File: src/rtl/parser_job_sequencer_if.sv
// Upstream program stream, result response port and parser-side signals of the
// parser job sequencer. The sequencer uses the slave view; the environment uses master.
interface parser_job_sequencer_if;
  logic [6:0]  in_char;
  logic        in_valid;
  logic        in_last;
  logic [31:0] in_x;
  logic        in_ready;

  logic        res_valid;
  logic        res_ready;
  logic [31:0] res_p;
  logic [1:0]  res_status;

  logic        prs_rst;
  logic [31:0] prs_x;
  logic [6:0]  prs_char;
  logic        prs_char_valid;
  logic [31:0] prs_p;
  logic        prs_done;
  logic        prs_error;

  modport master (
    output in_char, in_valid, in_last, in_x, res_ready, prs_p, prs_done, prs_error,
    input  in_ready, res_valid, res_p, res_status, prs_rst, prs_x, prs_char, prs_char_valid
  );

  modport slave (
    input  in_char, in_valid, in_last, in_x, res_ready, prs_p, prs_done, prs_error,
    output in_ready, res_valid, res_p, res_status, prs_rst, prs_x, prs_char, prs_char_valid
  );
endinterface

File: src/rtl/parser_job_sequencer.sv
// Job controller for the ASCII if/else parser: buffers one program, replays it to a
// freshly reset parser as strobed characters plus a space terminator, returns the result.
module parser_job_sequencer #(
  parameter int unsigned DEPTH   = 64,
  parameter int unsigned AW      = 6,
  parameter int unsigned GAP     = 1,
  parameter int unsigned TIMEOUT = 255
) (
  input  logic                   clk,
  input  logic                   rst,
  parser_job_sequencer_if.slave  bus_io
);

  localparam int unsigned GW = (GAP > 1) ? $clog2(GAP) : 1;
  localparam int unsigned TW = $clog2(TIMEOUT + 1);
  localparam logic [AW:0] Full = (AW + 1)'(DEPTH);

  typedef enum logic [2:0] {
    StLoad, StPrep, StSendHi, StSendLo, StTermHi, StTermLo, StWait, StResp
  } state_e;

  state_e      state_q, state_d;
  logic [6:0]  mem_q [DEPTH];
  logic [AW:0] wr_ptr_q, wr_ptr_d;
  logic [AW:0] rd_ptr_q, rd_ptr_d;
  logic        ovf_q, ovf_d;
  logic [GW-1:0] gap_q, gap_d;
  logic [TW-1:0] tmo_q, tmo_d;
  logic        in_ready_q, in_ready_d;
  logic        prs_rst_q, prs_rst_d;
  logic [31:0] prs_x_q, prs_x_d;
  logic [6:0]  prs_char_q, prs_char_d;
  logic [31:0] res_p_q, res_p_d;
  logic [1:0]  res_status_q, res_status_d;
  logic        wr_en;

  logic        beat, full, gap_done;
  logic [AW:0] rd_next;

  assign beat     = bus_io.in_valid & in_ready_q;
  // Past DEPTH stored characters every further beat belongs to an overflowed job.
  assign full     = ovf_q | (wr_ptr_q == Full);
  assign gap_done = (gap_q == GW'(GAP - 1));
  assign rd_next  = rd_ptr_q + 1'b1;

  always_comb begin
    state_d      = state_q;
    wr_ptr_d     = wr_ptr_q;
    rd_ptr_d     = rd_ptr_q;
    ovf_d        = ovf_q;
    gap_d        = gap_q;
    tmo_d        = tmo_q;
    prs_x_d      = prs_x_q;
    prs_char_d   = prs_char_q;
    res_p_d      = res_p_q;
    res_status_d = res_status_q;
    wr_en        = 1'b0;

    unique case (state_q)
      StLoad: begin
        if (beat) begin
          if (full) begin
            ovf_d = 1'b1;
          end else begin
            wr_en    = 1'b1;
            wr_ptr_d = wr_ptr_q + 1'b1;
          end
          if (bus_io.in_last) begin
            prs_x_d = bus_io.in_x;
            if (full) begin
              state_d      = StResp;
              res_status_d = 2'd3;
              res_p_d      = '0;
            end else begin
              state_d = StPrep;
            end
          end
        end
      end
      StPrep: begin
        rd_ptr_d   = '0;
        prs_char_d = mem_q[0];
        state_d    = StSendHi;
      end
      StSendHi: begin
        gap_d   = '0;
        state_d = StSendLo;
      end
      StSendLo: begin
        if (gap_done) begin
          rd_ptr_d = rd_next;
          if (rd_next == wr_ptr_q) begin
            prs_char_d = 7'h20;
            state_d    = StTermHi;
          end else begin
            prs_char_d = mem_q[rd_next[AW-1:0]];
            state_d    = StSendHi;
          end
        end else begin
          gap_d = gap_q + 1'b1;
        end
      end
      StTermHi: begin
        gap_d   = '0;
        state_d = StTermLo;
      end
      StTermLo: begin
        if (gap_done) begin
          tmo_d   = '0;
          state_d = StWait;
        end else begin
          gap_d = gap_q + 1'b1;
        end
      end
      StWait: begin
        tmo_d = tmo_q + 1'b1;
        if (bus_io.prs_done) begin
          res_p_d      = bus_io.prs_p;
          res_status_d = 2'd0;
          state_d      = StResp;
        end else if (tmo_d == TW'(TIMEOUT)) begin
          res_p_d      = '0;
          res_status_d = 2'd2;
          state_d      = StResp;
        end
      end
      StResp: begin
        if (bus_io.res_ready) begin
          wr_ptr_d = '0;
          rd_ptr_d = '0;
          ovf_d    = 1'b0;
          gap_d    = '0;
          tmo_d    = '0;
          state_d  = StLoad;
        end
      end
      default: state_d = StLoad;
    endcase

    // A parser error overrides everything, including a simultaneous done.
    if (bus_io.prs_error &&
        (state_q inside {StSendHi, StSendLo, StTermHi, StTermLo, StWait})) begin
      res_p_d      = '0;
      res_status_d = 2'd1;
      state_d      = StResp;
    end

    in_ready_d = (state_d == StLoad);
    prs_rst_d  = (state_d == StLoad) || (state_d == StResp);
  end

  always_ff @(posedge clk or posedge rst) begin
    if (rst) begin
      state_q      <= StLoad;
      wr_ptr_q     <= '0;
      rd_ptr_q     <= '0;
      ovf_q        <= 1'b0;
      gap_q        <= '0;
      tmo_q        <= '0;
      in_ready_q   <= 1'b0;
      prs_rst_q    <= 1'b1;
      prs_x_q      <= '0;
      prs_char_q   <= '0;
      res_p_q      <= '0;
      res_status_q <= '0;
    end else begin
      state_q      <= state_d;
      wr_ptr_q     <= wr_ptr_d;
      rd_ptr_q     <= rd_ptr_d;
      ovf_q        <= ovf_d;
      gap_q        <= gap_d;
      tmo_q        <= tmo_d;
      in_ready_q   <= in_ready_d;
      prs_rst_q    <= prs_rst_d;
      prs_x_q      <= prs_x_d;
      prs_char_q   <= prs_char_d;
      res_p_q      <= res_p_d;
      res_status_q <= res_status_d;
    end
  end

  always_ff @(posedge clk) begin
    if (wr_en) begin
      mem_q[wr_ptr_q[AW-1:0]] <= bus_io.in_char;
    end
  end

  assign bus_io.in_ready       = in_ready_q;
  assign bus_io.res_valid      = (state_q == StResp);
  assign bus_io.res_p          = res_p_q;
  assign bus_io.res_status     = res_status_q;
  assign bus_io.prs_rst        = prs_rst_q;
  assign bus_io.prs_x          = prs_x_q;
  assign bus_io.prs_char       = prs_char_q;
  assign bus_io.prs_char_valid = (state_q == StSendHi) || (state_q == StTermHi);

endmodule

File: src/flat_wrapper.sv
// flat-port wrapper written by rule: the top's interface ports become plain ports
module parser_job_sequencer_flat 
#(
  parameter int unsigned DEPTH   = 64,
  parameter int unsigned AW      = 6,
  parameter int unsigned GAP     = 1,
  parameter int unsigned TIMEOUT = 255
)
  (clk, rst, bus_io_in_char, bus_io_in_valid, bus_io_in_last, bus_io_in_x, bus_io_res_ready, bus_io_prs_p, bus_io_prs_done, bus_io_prs_error, bus_io_in_ready, bus_io_res_valid, bus_io_res_p, bus_io_res_status, bus_io_prs_rst, bus_io_prs_x, bus_io_prs_char, bus_io_prs_char_valid);
  parser_job_sequencer_if bus_io_i ();
  input  logic clk;
  input  logic rst;
  input wire logic [$bits(bus_io_i.in_char)-1:0] bus_io_in_char;
  input wire logic [$bits(bus_io_i.in_valid)-1:0] bus_io_in_valid;
  input wire logic [$bits(bus_io_i.in_last)-1:0] bus_io_in_last;
  input wire logic [$bits(bus_io_i.in_x)-1:0] bus_io_in_x;
  input wire logic [$bits(bus_io_i.res_ready)-1:0] bus_io_res_ready;
  input wire logic [$bits(bus_io_i.prs_p)-1:0] bus_io_prs_p;
  input wire logic [$bits(bus_io_i.prs_done)-1:0] bus_io_prs_done;
  input wire logic [$bits(bus_io_i.prs_error)-1:0] bus_io_prs_error;
  output wire logic [$bits(bus_io_i.in_ready)-1:0] bus_io_in_ready;
  output wire logic [$bits(bus_io_i.res_valid)-1:0] bus_io_res_valid;
  output wire logic [$bits(bus_io_i.res_p)-1:0] bus_io_res_p;
  output wire logic [$bits(bus_io_i.res_status)-1:0] bus_io_res_status;
  output wire logic [$bits(bus_io_i.prs_rst)-1:0] bus_io_prs_rst;
  output wire logic [$bits(bus_io_i.prs_x)-1:0] bus_io_prs_x;
  output wire logic [$bits(bus_io_i.prs_char)-1:0] bus_io_prs_char;
  output wire logic [$bits(bus_io_i.prs_char_valid)-1:0] bus_io_prs_char_valid;
  assign bus_io_i.in_char = bus_io_in_char;
  assign bus_io_i.in_valid = bus_io_in_valid;
  assign bus_io_i.in_last = bus_io_in_last;
  assign bus_io_i.in_x = bus_io_in_x;
  assign bus_io_i.res_ready = bus_io_res_ready;
  assign bus_io_i.prs_p = bus_io_prs_p;
  assign bus_io_i.prs_done = bus_io_prs_done;
  assign bus_io_i.prs_error = bus_io_prs_error;
  assign bus_io_in_ready = bus_io_i.in_ready;
  assign bus_io_res_valid = bus_io_i.res_valid;
  assign bus_io_res_p = bus_io_i.res_p;
  assign bus_io_res_status = bus_io_i.res_status;
  assign bus_io_prs_rst = bus_io_i.prs_rst;
  assign bus_io_prs_x = bus_io_i.prs_x;
  assign bus_io_prs_char = bus_io_i.prs_char;
  assign bus_io_prs_char_valid = bus_io_i.prs_char_valid;
  parser_job_sequencer #(.DEPTH(DEPTH), .AW(AW), .GAP(GAP), .TIMEOUT(TIMEOUT)) u_core (.clk(clk), .rst(rst), .bus_io(bus_io_i));
endmodule
File: config.mk
export PLATFORM = ihp-sg13g2
export DESIGN_NAME = parser_job_sequencer_flat
export DESIGN_NICKNAME = d
export VERILOG_FILES = /design/src/rtl/parser_job_sequencer_if.sv /design/src/rtl/parser_job_sequencer.sv /design/src/flat_wrapper.sv
export SDC_FILE = /design/constraint.sdc
export NUM_CORES = 1
export LEC_CHECK = 0
export ABC_AREA = 1
export BUFFER_PORTS_ARGS = -buffer_cell sg13g2_buf_2
export CORE_MARGIN = 17
export CORE_UTILIZATION = 42
export CTS_CLUSTER_SIZE = 7
export DETAILED_ROUTE_END_ITERATION = 7
export HOLD_SLACK_MARGIN = 0.05
export PLACE_DENSITY = 0.6
export SYNTH_ARGS = -nofsm -noshare
export SYNTH_HDL_FRONTEND = slang
export SYNTH_SLANG_ARGS = --single-unit
File: constraint.sdc
create_clock -name clk -period 2.2 [get_ports clk]
set_input_delay 0.11 -clock clk [delete_from_list [all_inputs] [get_ports clk]]
set_output_delay 0.11 -clock clk [all_outputs]
set_load 0.05 [all_outputs]
Yosys cells after proc, flatten, opt, wreduce, memory -nomap -nowiden:

Memories as Yosys holds them, arrays and structs flattened.
Cells that the tools add are included.

* multiplexer cells: 48
* bitwise logic cells: 2
* equality and inequality tests: 21
* add/subtract/negate cells: 4
* reductions and logical operators: 22

Operator list (number)
* 32-bit two-way mux: 6
* 32-bit case mux with 2 select lines: 1
* 7-bit two-way mux: 6
* 3-bit two-way mux: 10
* 7-bit case mux with 2 select lines: 2
* 3-bit case mux with 8 select lines: 1
* 8-bit case mux with 3 select lines: 1
* 7-bit case mux with 3 select lines: 1
* 8-bit two-way mux: 2
* 3-bit == test, second input constant: 5
* 7-bit by 1-bit adder with 7-bit output, second input constant: 2
* 2-bit two-way mux: 6
* 3-bit nonzero test: 4
* 1-bit two-way mux: 9
* 3-bit AND reduction: 3
* 8-bit by 1-bit adder with 8-bit output, second input constant: 1
* 8-bit == test, second input constant: 1
* 2-bit != test, second input constant: 4
* 4-bit AND reduction: 2
* 7-bit == test: 1
* 7-bit == test, second input constant: 1
* 3-bit by 2-bit == test with 1-bit output, second input constant: 2
* 3-bit zero test: 2
* 3-bit by 1-bit != test with 1-bit output, second input constant: 2
* other kinds (17): 22

* RAM bits: 448
* register bits: 102
* logic and storage cells: 110
* bits of input ports: 78
* memories: 1
* output and inout port bits: 77

Memories
* u_core.mem_q: words 64, bits a word 7, read ports 2, clocked after memory_dff 0, write ports 1, line parser_job_sequencer.sv:23 `logic [6:0] mem_q [DEPTH];`

Logic depth before layout (Yosys ltp):

Gate-level depths: netlist of the first run.

* depth in word-level cells: 9
* mapped depth: 20
* gate-level depth less buffers: 15

Worst setup path before layout of the first run:

OpenSTA, ideal clock, no wires.

* path type: register to register
* from: register u_core.state_q[0]
* to: register u_core.wr_ptr_q[4]
* period minus slack after synthesis: 1466 ps
* setup time: 128 ps
* arrival: 1337 ps
* cell stages (with the launch flop): 15
* data required time: 2072 ps
* setup slack: 734 ps
* cells stage by stage: dfrbpq_1 -> buf_8 -> nand2_2 -> nor2_2 -> inv_2 -> nor2_2 -> nand2b_1 -> inv_1 -> a21oi_1 -> buf_4 -> and3_2 -> nand2_2 -> inv_1 -> nor2_1 -> nor3_1

* longest elaborated chain between the ends: 3

Ends and longest elaborated chain
* start, declared: line parser_job_sequencer.sv:22 `state_e state_q, state_d;`
* start signal, assigned: line parser_job_sequencer.sv:154 `state_q <= StLoad;`
* start signal, assigned: line parser_job_sequencer.sv:167 `state_q <= state_d;`
* 3-bit == test (*)
* via bus_io_res_valid: line flat_wrapper.sv:22 `output wire logic [$bits(bus_io_i.res_valid)-1:0] bus_io_res_valid;`
* 2-bit != test (no line) or 2-bit nonzero test (tied branches)
* 4-bit AND reduction (no line)
* end signal, assigned: line parser_job_sequencer.sv:168 `wr_ptr_q <= wr_ptr_d;`
* end, declared: line parser_job_sequencer.sv:24 `logic [AW:0] wr_ptr_q, wr_ptr_d;`

Mark *: on every way through the listed nets, which the timed path passes. The rest lies on a longest branch.
A chain may end at the register's enable or synchronous reset.

Final worst setup path of the first run:

* from: register u_core.rd_ptr_q[0]
* to: register u_core.prs_char_q[3] (netlist: u_core.bus_io.prs_char[3])

* longest elaborated chain between the ends: 5

Ends and longest elaborated chain
* start, declared: line parser_job_sequencer.sv:25 `logic [AW:0] rd_ptr_q, rd_ptr_d;`
* start signal, assigned: line parser_job_sequencer.sv:169 `rd_ptr_q <= rd_ptr_d;`
* 7-bit by 1-bit adder with 7-bit output (*): line parser_job_sequencer.sv:44 `assign rd_next = rd_ptr_q + 1'b1;`
* memory 64 x 7 bit or 7-bit == test (tied branches)
* 7-bit two-way mux (*): line parser_job_sequencer.sv:92 `if (rd_next == wr_ptr_q) begin`
* 7-bit two-way mux (*): line parser_job_sequencer.sv:90 `if (gap_done) begin`
* 7-bit case mux with 2 select lines (*): line parser_job_sequencer.sv:59 `unique case (state_q)`
* end signal, assigned: line parser_job_sequencer.sv:176 `prs_char_q <= prs_char_d;`
* end, declared: line parser_job_sequencer.sv:32 `logic [6:0] prs_char_q, prs_char_d;`

Mark *: on every way between the ends. The rest lies on a longest branch, timed or not. The select of a mux whose other input is x is not followed.

==> results of run 1 <==
[flip-flops by register name, indices dropped and copies added (netlist names)]
| name | count |
|---|---|
| u_core.bus_io.in_ready | 1 |
| u_core.bus_io.prs_char | 7 |
| u_core.bus_io.prs_rst | 1 |
| u_core.bus_io.prs_x | 32 |
| u_core.bus_io.res_p | 32 |
| u_core.bus_io.res_status | 2 |
| u_core.mem_q | 448 |
| u_core.ovf_q | 1 |
| u_core.rd_ptr_q | 7 |
| u_core.state_q | 3 |
| u_core.tmo_q | 8 |
| u_core.wr_ptr_q | 7 |
[layer usage]
| layer | global-route usage | up-vias | share of wire |
|---|---|---|---|
| Metal4 | 0.000468 | 7 | 0.023 |
| Metal1 | - | 11755 | - |
| Metal5 | 0 | - | 0.00034 |
| Metal2 | 0.224 | 10157 | 0.50 |
| Metal3 | 0.172 | 340 | 0.48 |
[worst reg2reg max path: stages, from the launching register on]
cell	delay (ns)
dfrbpq_1	0.24
inv_2	0.13
nor2_1	0.20
buf_8	0.15
buf_1	0.19
buf_1	0.17
nand2_1	0.06
nor2b_1	0.08
nand2_1	0.05
nand3_1	0.09
nand3_1	0.09
nand3_1	0.20
nand2_1	0.08
nand2_1	0.08
a21oi_1	0.07
[worst min path at each step]
| stage | end | slack [ns] | depth (start not counted) |
|---|---|---|---|
| 2_1_floorplan | u_core.bus_io.prs_x[30] | 0.24 | 1 |
| 3_3_place_gp | u_core.mem_q[56][6] | 0.28 | 2 |
| 3_5_place_dp | u_core.mem_q[56][2] | 0.28 | 2 |
| 4_1_cts | u_core.wr_ptr_q[0] | 0.06 | 5 |
| 5_1_grt | u_core.mem_q[61][1] | 0.07 | 3 |
| 6_report | u_core.mem_q[61][1] | 0.12 | 3 |
[through the flow]
stage | instances | setup slack, ns | hold WS [ns] | power [mW] | cell area (um^2)
floorplan | 3522 | 0.144 | 0.241 | 17.6 | 53100
global placement | 3804 | 0.166 | 0.276 | 19.3 | 54200
detailed placement | 3804 | 0.151 | 0.280 | 19.4 | 54200
CTS | 3971 | 0.172 | 0.0553 | 29.0 | 59800
global route | 3971 | 0.00471 | 0.0699 | 29.9 | 59800
finish | 3971 | 0.189 | 0.117 | 29.0 | 59800
[what timing repair did]
item / in CTS / in global routing
hold buffers: 69 / 0
endpoints found under the hold margin: 76 / 0
gates resized for setup: 0 / 2
setup endpoints to repair: 0 / 1
[power groups by stage]
stage               sequential [mW]  clock (mW)  combinational (mW)
CTS                            14.3        9.65                5.06
finish                         14.3        9.57                5.07
floorplan                      14.9           0                2.73
detailed placement             14.4           0                4.95
global placement               14.4           0                4.95
global route                   14.3        10.0                5.54
[cells by family (layout without fill, tap and decap cells)]
group,after synthesis,after routing,share of synthesized area
muxes,32,32,0.0117
DFF,549,549,0.540
xor gates and xnor gates,13,13,0.00379
AOI/OAI and AO/OA,621,621,0.116
other,1,448,0.000146
and+or+nand+nor,1507,1507,0.248
buffers and inverters,352,801,0.0804
[final cells by class]
class / instances / area, um^2
fill: 6686 / 57200
sequential: 549 / 26900
multi-input combinational: 2173 / 18900
timing repair buffer: 588 / 5610
clock buffer: 97 / 4400
tie: 448 / 3250
inverter: 115 / 675
clock inverter: 1 / 10.9
[layout by cell type (no fill, tap or decap), types with 4 or more instances in the layout]
| cell type | instances |
|---|---|
| nand2_1 | 848 |
| dfrbpq_1 | 549 |
| o21ai_1 | 523 |
| tiehi | 448 |
| buf_1 | 270 |
| nand2_2 | 219 |
| buf_2 | 219 |
| nand3_1 | 155 |
| nor2_1 | 122 |
| inv_1 | 98 |
| buf_16 | 97 |
| dlygate4sd3_1 | 69 |
| a21oi_1 | 51 |
| nor2b_1 | 50 |
| nor3_1 | 36 |
| a21o_1 | 34 |
| and2_1 | 32 |
| mux2_1 | 32 |
| nand2b_1 | 23 |
| buf_4 | 19 |
| inv_2 | 14 |
| nor2_2 | 13 |
| a22oi_1 | 12 |
| xnor2_1 | 11 |
| buf_8 | 11 |
| nor2b_2 | 4 |
==> metrics, run 1 <==
wire length on Metal3 ~52 mm; Via-to-Cell Ratio between 5 and 6; Top-Level Pins around 160; Crit path max-delay family simple AND/OR/NAND/NOR gates; Residual DRC 0; violated checks max-fanout violations; fin nets ~4000; critical path peak fanout 7; grt ovf 0; worst-path cell chain inv_2 > nor2_1 > buf_8 > buf_1 > buf_1 > nand2_1 > nor2b_1 > nand2_1 > nand3_1 > nand3_1 > nand3_1 > nand2_1 > nand2_1 > a21oi_1; number of global-route vias before repair around 23000; most frequent cell after synthesis nand2_1; Die X approximately 380 um; CTS buffer count 96; combinational share of power 0.175; Die ar. ~140000 um^2; row count 90; CP dominant cell by count nand2_1; initial antenna violation count 0; crit path max-delay cell type dfrbpq_1; critical path endpoint category flop; most instantiated cells after synthesis nand2_1, dfrbpq_1, o21ai_1, nand2_2, nand3_1; Max-Cap Viols 0; FF-to-FF setup slack ~0.19 ns; fin crit share 0.914; Ys Warns 1; leakage 3900 nW; Syn-to-layout area delta 19.9%; GPL Wtd Cong between 0.4 and 0.5; Worst Max-Slew Pin Slew between 0.4 and 0.5 ns; Yosys reg bits between 500 and 600; Synth Cell Area approximately 50000 um^2; Clock transition at path regs approximately 0.02 ns; first-pass GRT wire length roughly 160 mm; max-fanout violation count 1; Die Y between 300 and 400 um; GRT Total Usage 0.0979; setup TNS 0 ns; Post-DRT Antenna Nets 0; CP Data Arrival Time about 2.2 ns; Max Root-Sink Buffers 3; Pre-Repair DR Iteration Count 4; crit-path max cell delay between 0.2 and 0.25 ns; RSZ-0062 raised after global routing false; CTS tree done; Synth area leaders dfrbpq_1, nand2_1, o21ai_1; clock group share of total power 0.331; pwr dens just under 500 nW/um^2; Reg power frac 0.494; floorplan core area approximately 120000 um^2; CP startpoint u_core.rd_ptr_q[0]; dominant cell type by area after synthesis dfrbpq_1; Max Freq between 400 and 500 MHz; Max Transition Viols Final 0; reg-to-reg endpoint u_core.bus_io.prs_char[3]; Root Buffer buf_16; Critical Path End u_core.bus_io.prs_char[3]; Sw Share 0.236; CP Depth 14; internal power between 20 and 25 mW; Hold/Removal Path Class input port to flop; Setup Fix Bufs, Post-CTS 0; Tapcell Cnt 0; routed wl Metal4 2.46 mm; sw power roughly 6.8 mW; Seq/Total Area, Yosys 0.540; DR vias ~22000; H-Tree Level Count 4; Final min period about 2 ns; worst hold path startpoint bus_io_in_char[1]; ANT cells 0; run status finished with violations; Core Util, Final 0.511; Critical Path Start Type flop; Bufs and invs on worst path 4; Req. time, crit path ~2.4 ns; critical path class flop to flop; clk_skew approximately 0.0088 ns; per-cell routed wire length 27.5 um; Setup Viol. Count Final 0; total routed wirelength 109 mm; Initial Util 0.426; Clk Latency, worst-skew pair about 0.34 ns; Max VDD drop ~0.023 V; final hold violations 0; Detailed Route Iter0 Violations between 1000 and 1500; Top FF cell, synth dfrbpq_1; Slew headroom 0.823; IO Port Bufs between 150 and 200; share of cells above drive strength 1 0.152; reg2reg start u_core.rd_ptr_q[0]; Synth cell types 31; CTS sink cnt between 500 and 600; post-synth top area share 0.540; wire length on Metal2 54.1 mm; largest net degree at the start of global routing 17; r2r worst-path depth 14; Synth Instances between 3000 and 4000; DP HPWL ~80 mm; Avg Inst Size Synth between 15 and 20 um^2
Note: power is estimated with default switching activity, not from simulation.
==> run 2, diff against run 1 <==
--- a/config.mk
+++ b/config.mk
@@ -5,10 +5,10 @@
 export SDC_FILE = /design/constraint.sdc
 export NUM_CORES = 1
 export LEC_CHECK = 0
-export ABC_AREA = 1
 export BUFFER_PORTS_ARGS = -buffer_cell sg13g2_buf_2
 export CORE_MARGIN = 17
 export CORE_UTILIZATION = 42
+export CTS_BUF_LIST = sg13g2_buf_16
 export CTS_CLUSTER_SIZE = 7
 export DETAILED_ROUTE_END_ITERATION = 7
 export HOLD_SLACK_MARGIN = 0.05
==> metrics, run 2 <==
wire length on Metal2 51.8 mm; hold path endpoint u_core.mem_q[27][1]; H-Tree Level Count 4; post-synth top area share 0.550; Max Root-Sink Buffers 3; Syn-to-layout area delta 19.3%; IO Port Bufs about 150; Slew headroom 0.748; Top FF cell, synth dfrbpq_1; Synth Instances about 2200; Residual DRC 0; Seq/Total Area, Yosys 0.550; violated checks max-fanout violations; share of cells above drive strength 1 0.119; number of global-route vias before repair 19951; Synth cell types 41; clock group share of total power 0.315; Avg Inst Size Synth roughly 22 um^2; max-fanout violation count 1; wire length on Metal3 50.1 mm; Max VDD drop about 0.008 V; Ys Warns 1; worst hold path startpoint bus_io_in_char[1]; CTS sink cnt between 500 and 600; Sw Share 0.224; reg2reg start u_core.rd_ptr_q[1]; clk_skew 0.0111 ns; critical path peak fanout 8; Die X ~380 um; most instantiated cells after synthesis mux2_1, dfrbpq_1, a22oi_1, buf_1, o21ai_1; Final Hold Slack about 0.12 ns; Crit path max-delay family buffers and inverters; crit path max-delay cell type xnor2_1; Hold/Removal Path Class input port to flop; CTS buffer count 96; Worst Setup Slack, final 0.0860 ns; r2r worst-path depth 8; critical path class flop to flop; CTS tree done; Initial Util 0.427; Final min period 2.11 ns; routed wl Metal4 about 2.7 mm; worst-path cell chain buf_4 > nand4_1 > buf_1 > xnor2_1 > buf_1 > o21ai_1 > a22oi_1 > o21ai_1; Clock transition at path regs approximately 0.020 ns; reg-to-reg endpoint u_core.bus_io.prs_char[4]; filler instances a little over 6000; Worst Max-Slew Pin Slew 0.633 ns; RSZ-0062 raised after global routing false; pre-CTS WS 0.0350 ns; final hold violations 0; Top-Level Pins ~160; Tapcell Cnt 0; dominant cell type by area after synthesis dfrbpq_1; Die ar. around 140000 um^2; Yosys reg bits around 550; FF-to-FF setup slack 0.09 ns; run status finished with violations; setup TNS 0 ns; GRT Total Usage 0.0948; row count between 80 and 90; initial antenna violation count 0; DP HPWL around 80 mm; crit-path max cell delay 0.36 ns; sw power roughly 6.8 mW; internal power approximately 23 mW; Clk Latency, worst-skew pair 0.34 ns; hold path depth 2; pwr dens a little over 500 nW/um^2; Post-DRT Antenna Nets 0; largest net degree at the start of global routing 17; Setup Viol. Count Final 0; floorplan core area between 100000 and 150000 um^2; Max Freq about 470 MHz; ANT cells 0; Synth Cell Area ~49000 um^2; Reg power frac 0.509; Die Y between 300 and 400 um; Detailed Route Iter0 Violations roughly 990; Req. time, crit path 2.41 ns; Critical Path Start Type flop; Synth area leaders dfrbpq_1, mux2_1, a22oi_1; critical path endpoint category flop; fin crit share 0.961; grt ovf 0; Via-to-Cell Ratio roughly 6.2; per-cell routed wire length around 35 um; leakage slightly below 4000 nW; commonest non-fill, non-tap cell in the layout mux2_1; CP Data Arrival Time 2.32 ns; combinational share of power 0.176; Core Util, Final 0.509; Bufs and invs on worst path 3; Power, Total around 30 mW; total routed wirelength 105 mm; Max Transition Viols Final 0; Root Buffer buf_16; Max-Cap Viols 0; DR vias between 15000 and 20000; Largest register FFs 448; fin nets around 3100; Pre-Repair DR Iteration Count 5; most frequent cells in the layout mux2_1, dfrbpq_1, tiehi; GPL Wtd Cong roughly 0.56; most frequent cell after synthesis mux2_1; first-pass GRT wire length around 150 mm
run 2: worst max path at each step:
stage | startpoint | end | slack, ns | cells past startpoint
after global placement | u_core.rd_ptr_q[2] | u_core.bus_io.prs_char[0] | 0.04 | 7
after global routing | u_core.state_q[0] | u_core.mem_q[13][2] | 0.003 | 9
final | u_core.rd_ptr_q[1] | u_core.bus_io.prs_char[4] | 0.09 | 8
after CTS | u_core.rd_ptr_q[2] | u_core.bus_io.prs_char[4] | 0.02 | 7
after detailed placement | u_core.rd_ptr_q[2] | u_core.bus_io.prs_char[4] | 0.04 | 7
after floorplan | rst | u_core.bus_io.in_ready | 0.14 | 1
run 2: metal layers:
layer / up-vias / track usage / part of all wire
Metal4: 17 / 0.00143 / 0.026
Metal2: 8856 / 0.219 / 0.49
Metal1: 9411 / - / -
Metal5: - / 0.0000479 / 0.0015
Metal3: 371 / 0.164 / 0.48
run 2: stage by stage:
stage                     std cells  instance area, um^2
final                          2993                58300
after detailed placement       2815                52600
after global routing           2993                58300
after CTS                      2981                58100
after floorplan                2642                52100
after global placement         2815                52600
run 2: area by class of cell:
cell class              count  area [um^2]  share of cell area
clock buffers              97         4400              0.0754
clock inverters             1         10.9            0.000187
inverters                  68          372             0.00638
multi-input cells        1314        18500               0.317
flip-flops and latches    549        26900               0.461
tie cells                 448         3250              0.0557
repair buffers            516         4930              0.0845
run 2: kinds of logic (layout without fill, tap and decap cells):
group           count (synthesis)  in the layout  share of synthesized area
other cells                     1            448                   0.000148
compound gates                373            373                     0.0795
simple gates                  323            323                     0.0585
xor+xnor                       16             16                    0.00475
buf+inv                       331            682                     0.0723
flops                         549            549                      0.550
mux                           602            602                      0.235
run 2: repair_timing:
action	in CTS	in global routing
endpoints found under the hold margin	74	0
setup buffers	0	12
hold buffers	68	0
endpoints found under the setup margin	0	37
resized for setup	0	2
run 2: worst reg2reg max path, stage by stage (launching register included):
cell and delay, ns:
dfrbpq_1 0.27, buf_4 0.18, nand4_1 0.15, buf_1 0.23
xnor2_1 0.36, buf_1 0.28, o21ai_1 0.21, a22oi_1 0.21
o21ai_1 0.09
run 2: power by group through the flow:
| stage | sequential [mW] | clock, mW | combinational [mW] |
|---|---|---|---|
| floorplan | 15.8 | 0 | 3.33 |
| global placement | 15.4 | 0 | 5.11 |
| detailed placement | 15.5 | 0 | 5.14 |
| CTS | 15.4 | 9.61 | 5.24 |
| global route | 15.4 | 9.98 | 5.71 |
| finish | 15.4 | 9.54 | 5.31 |
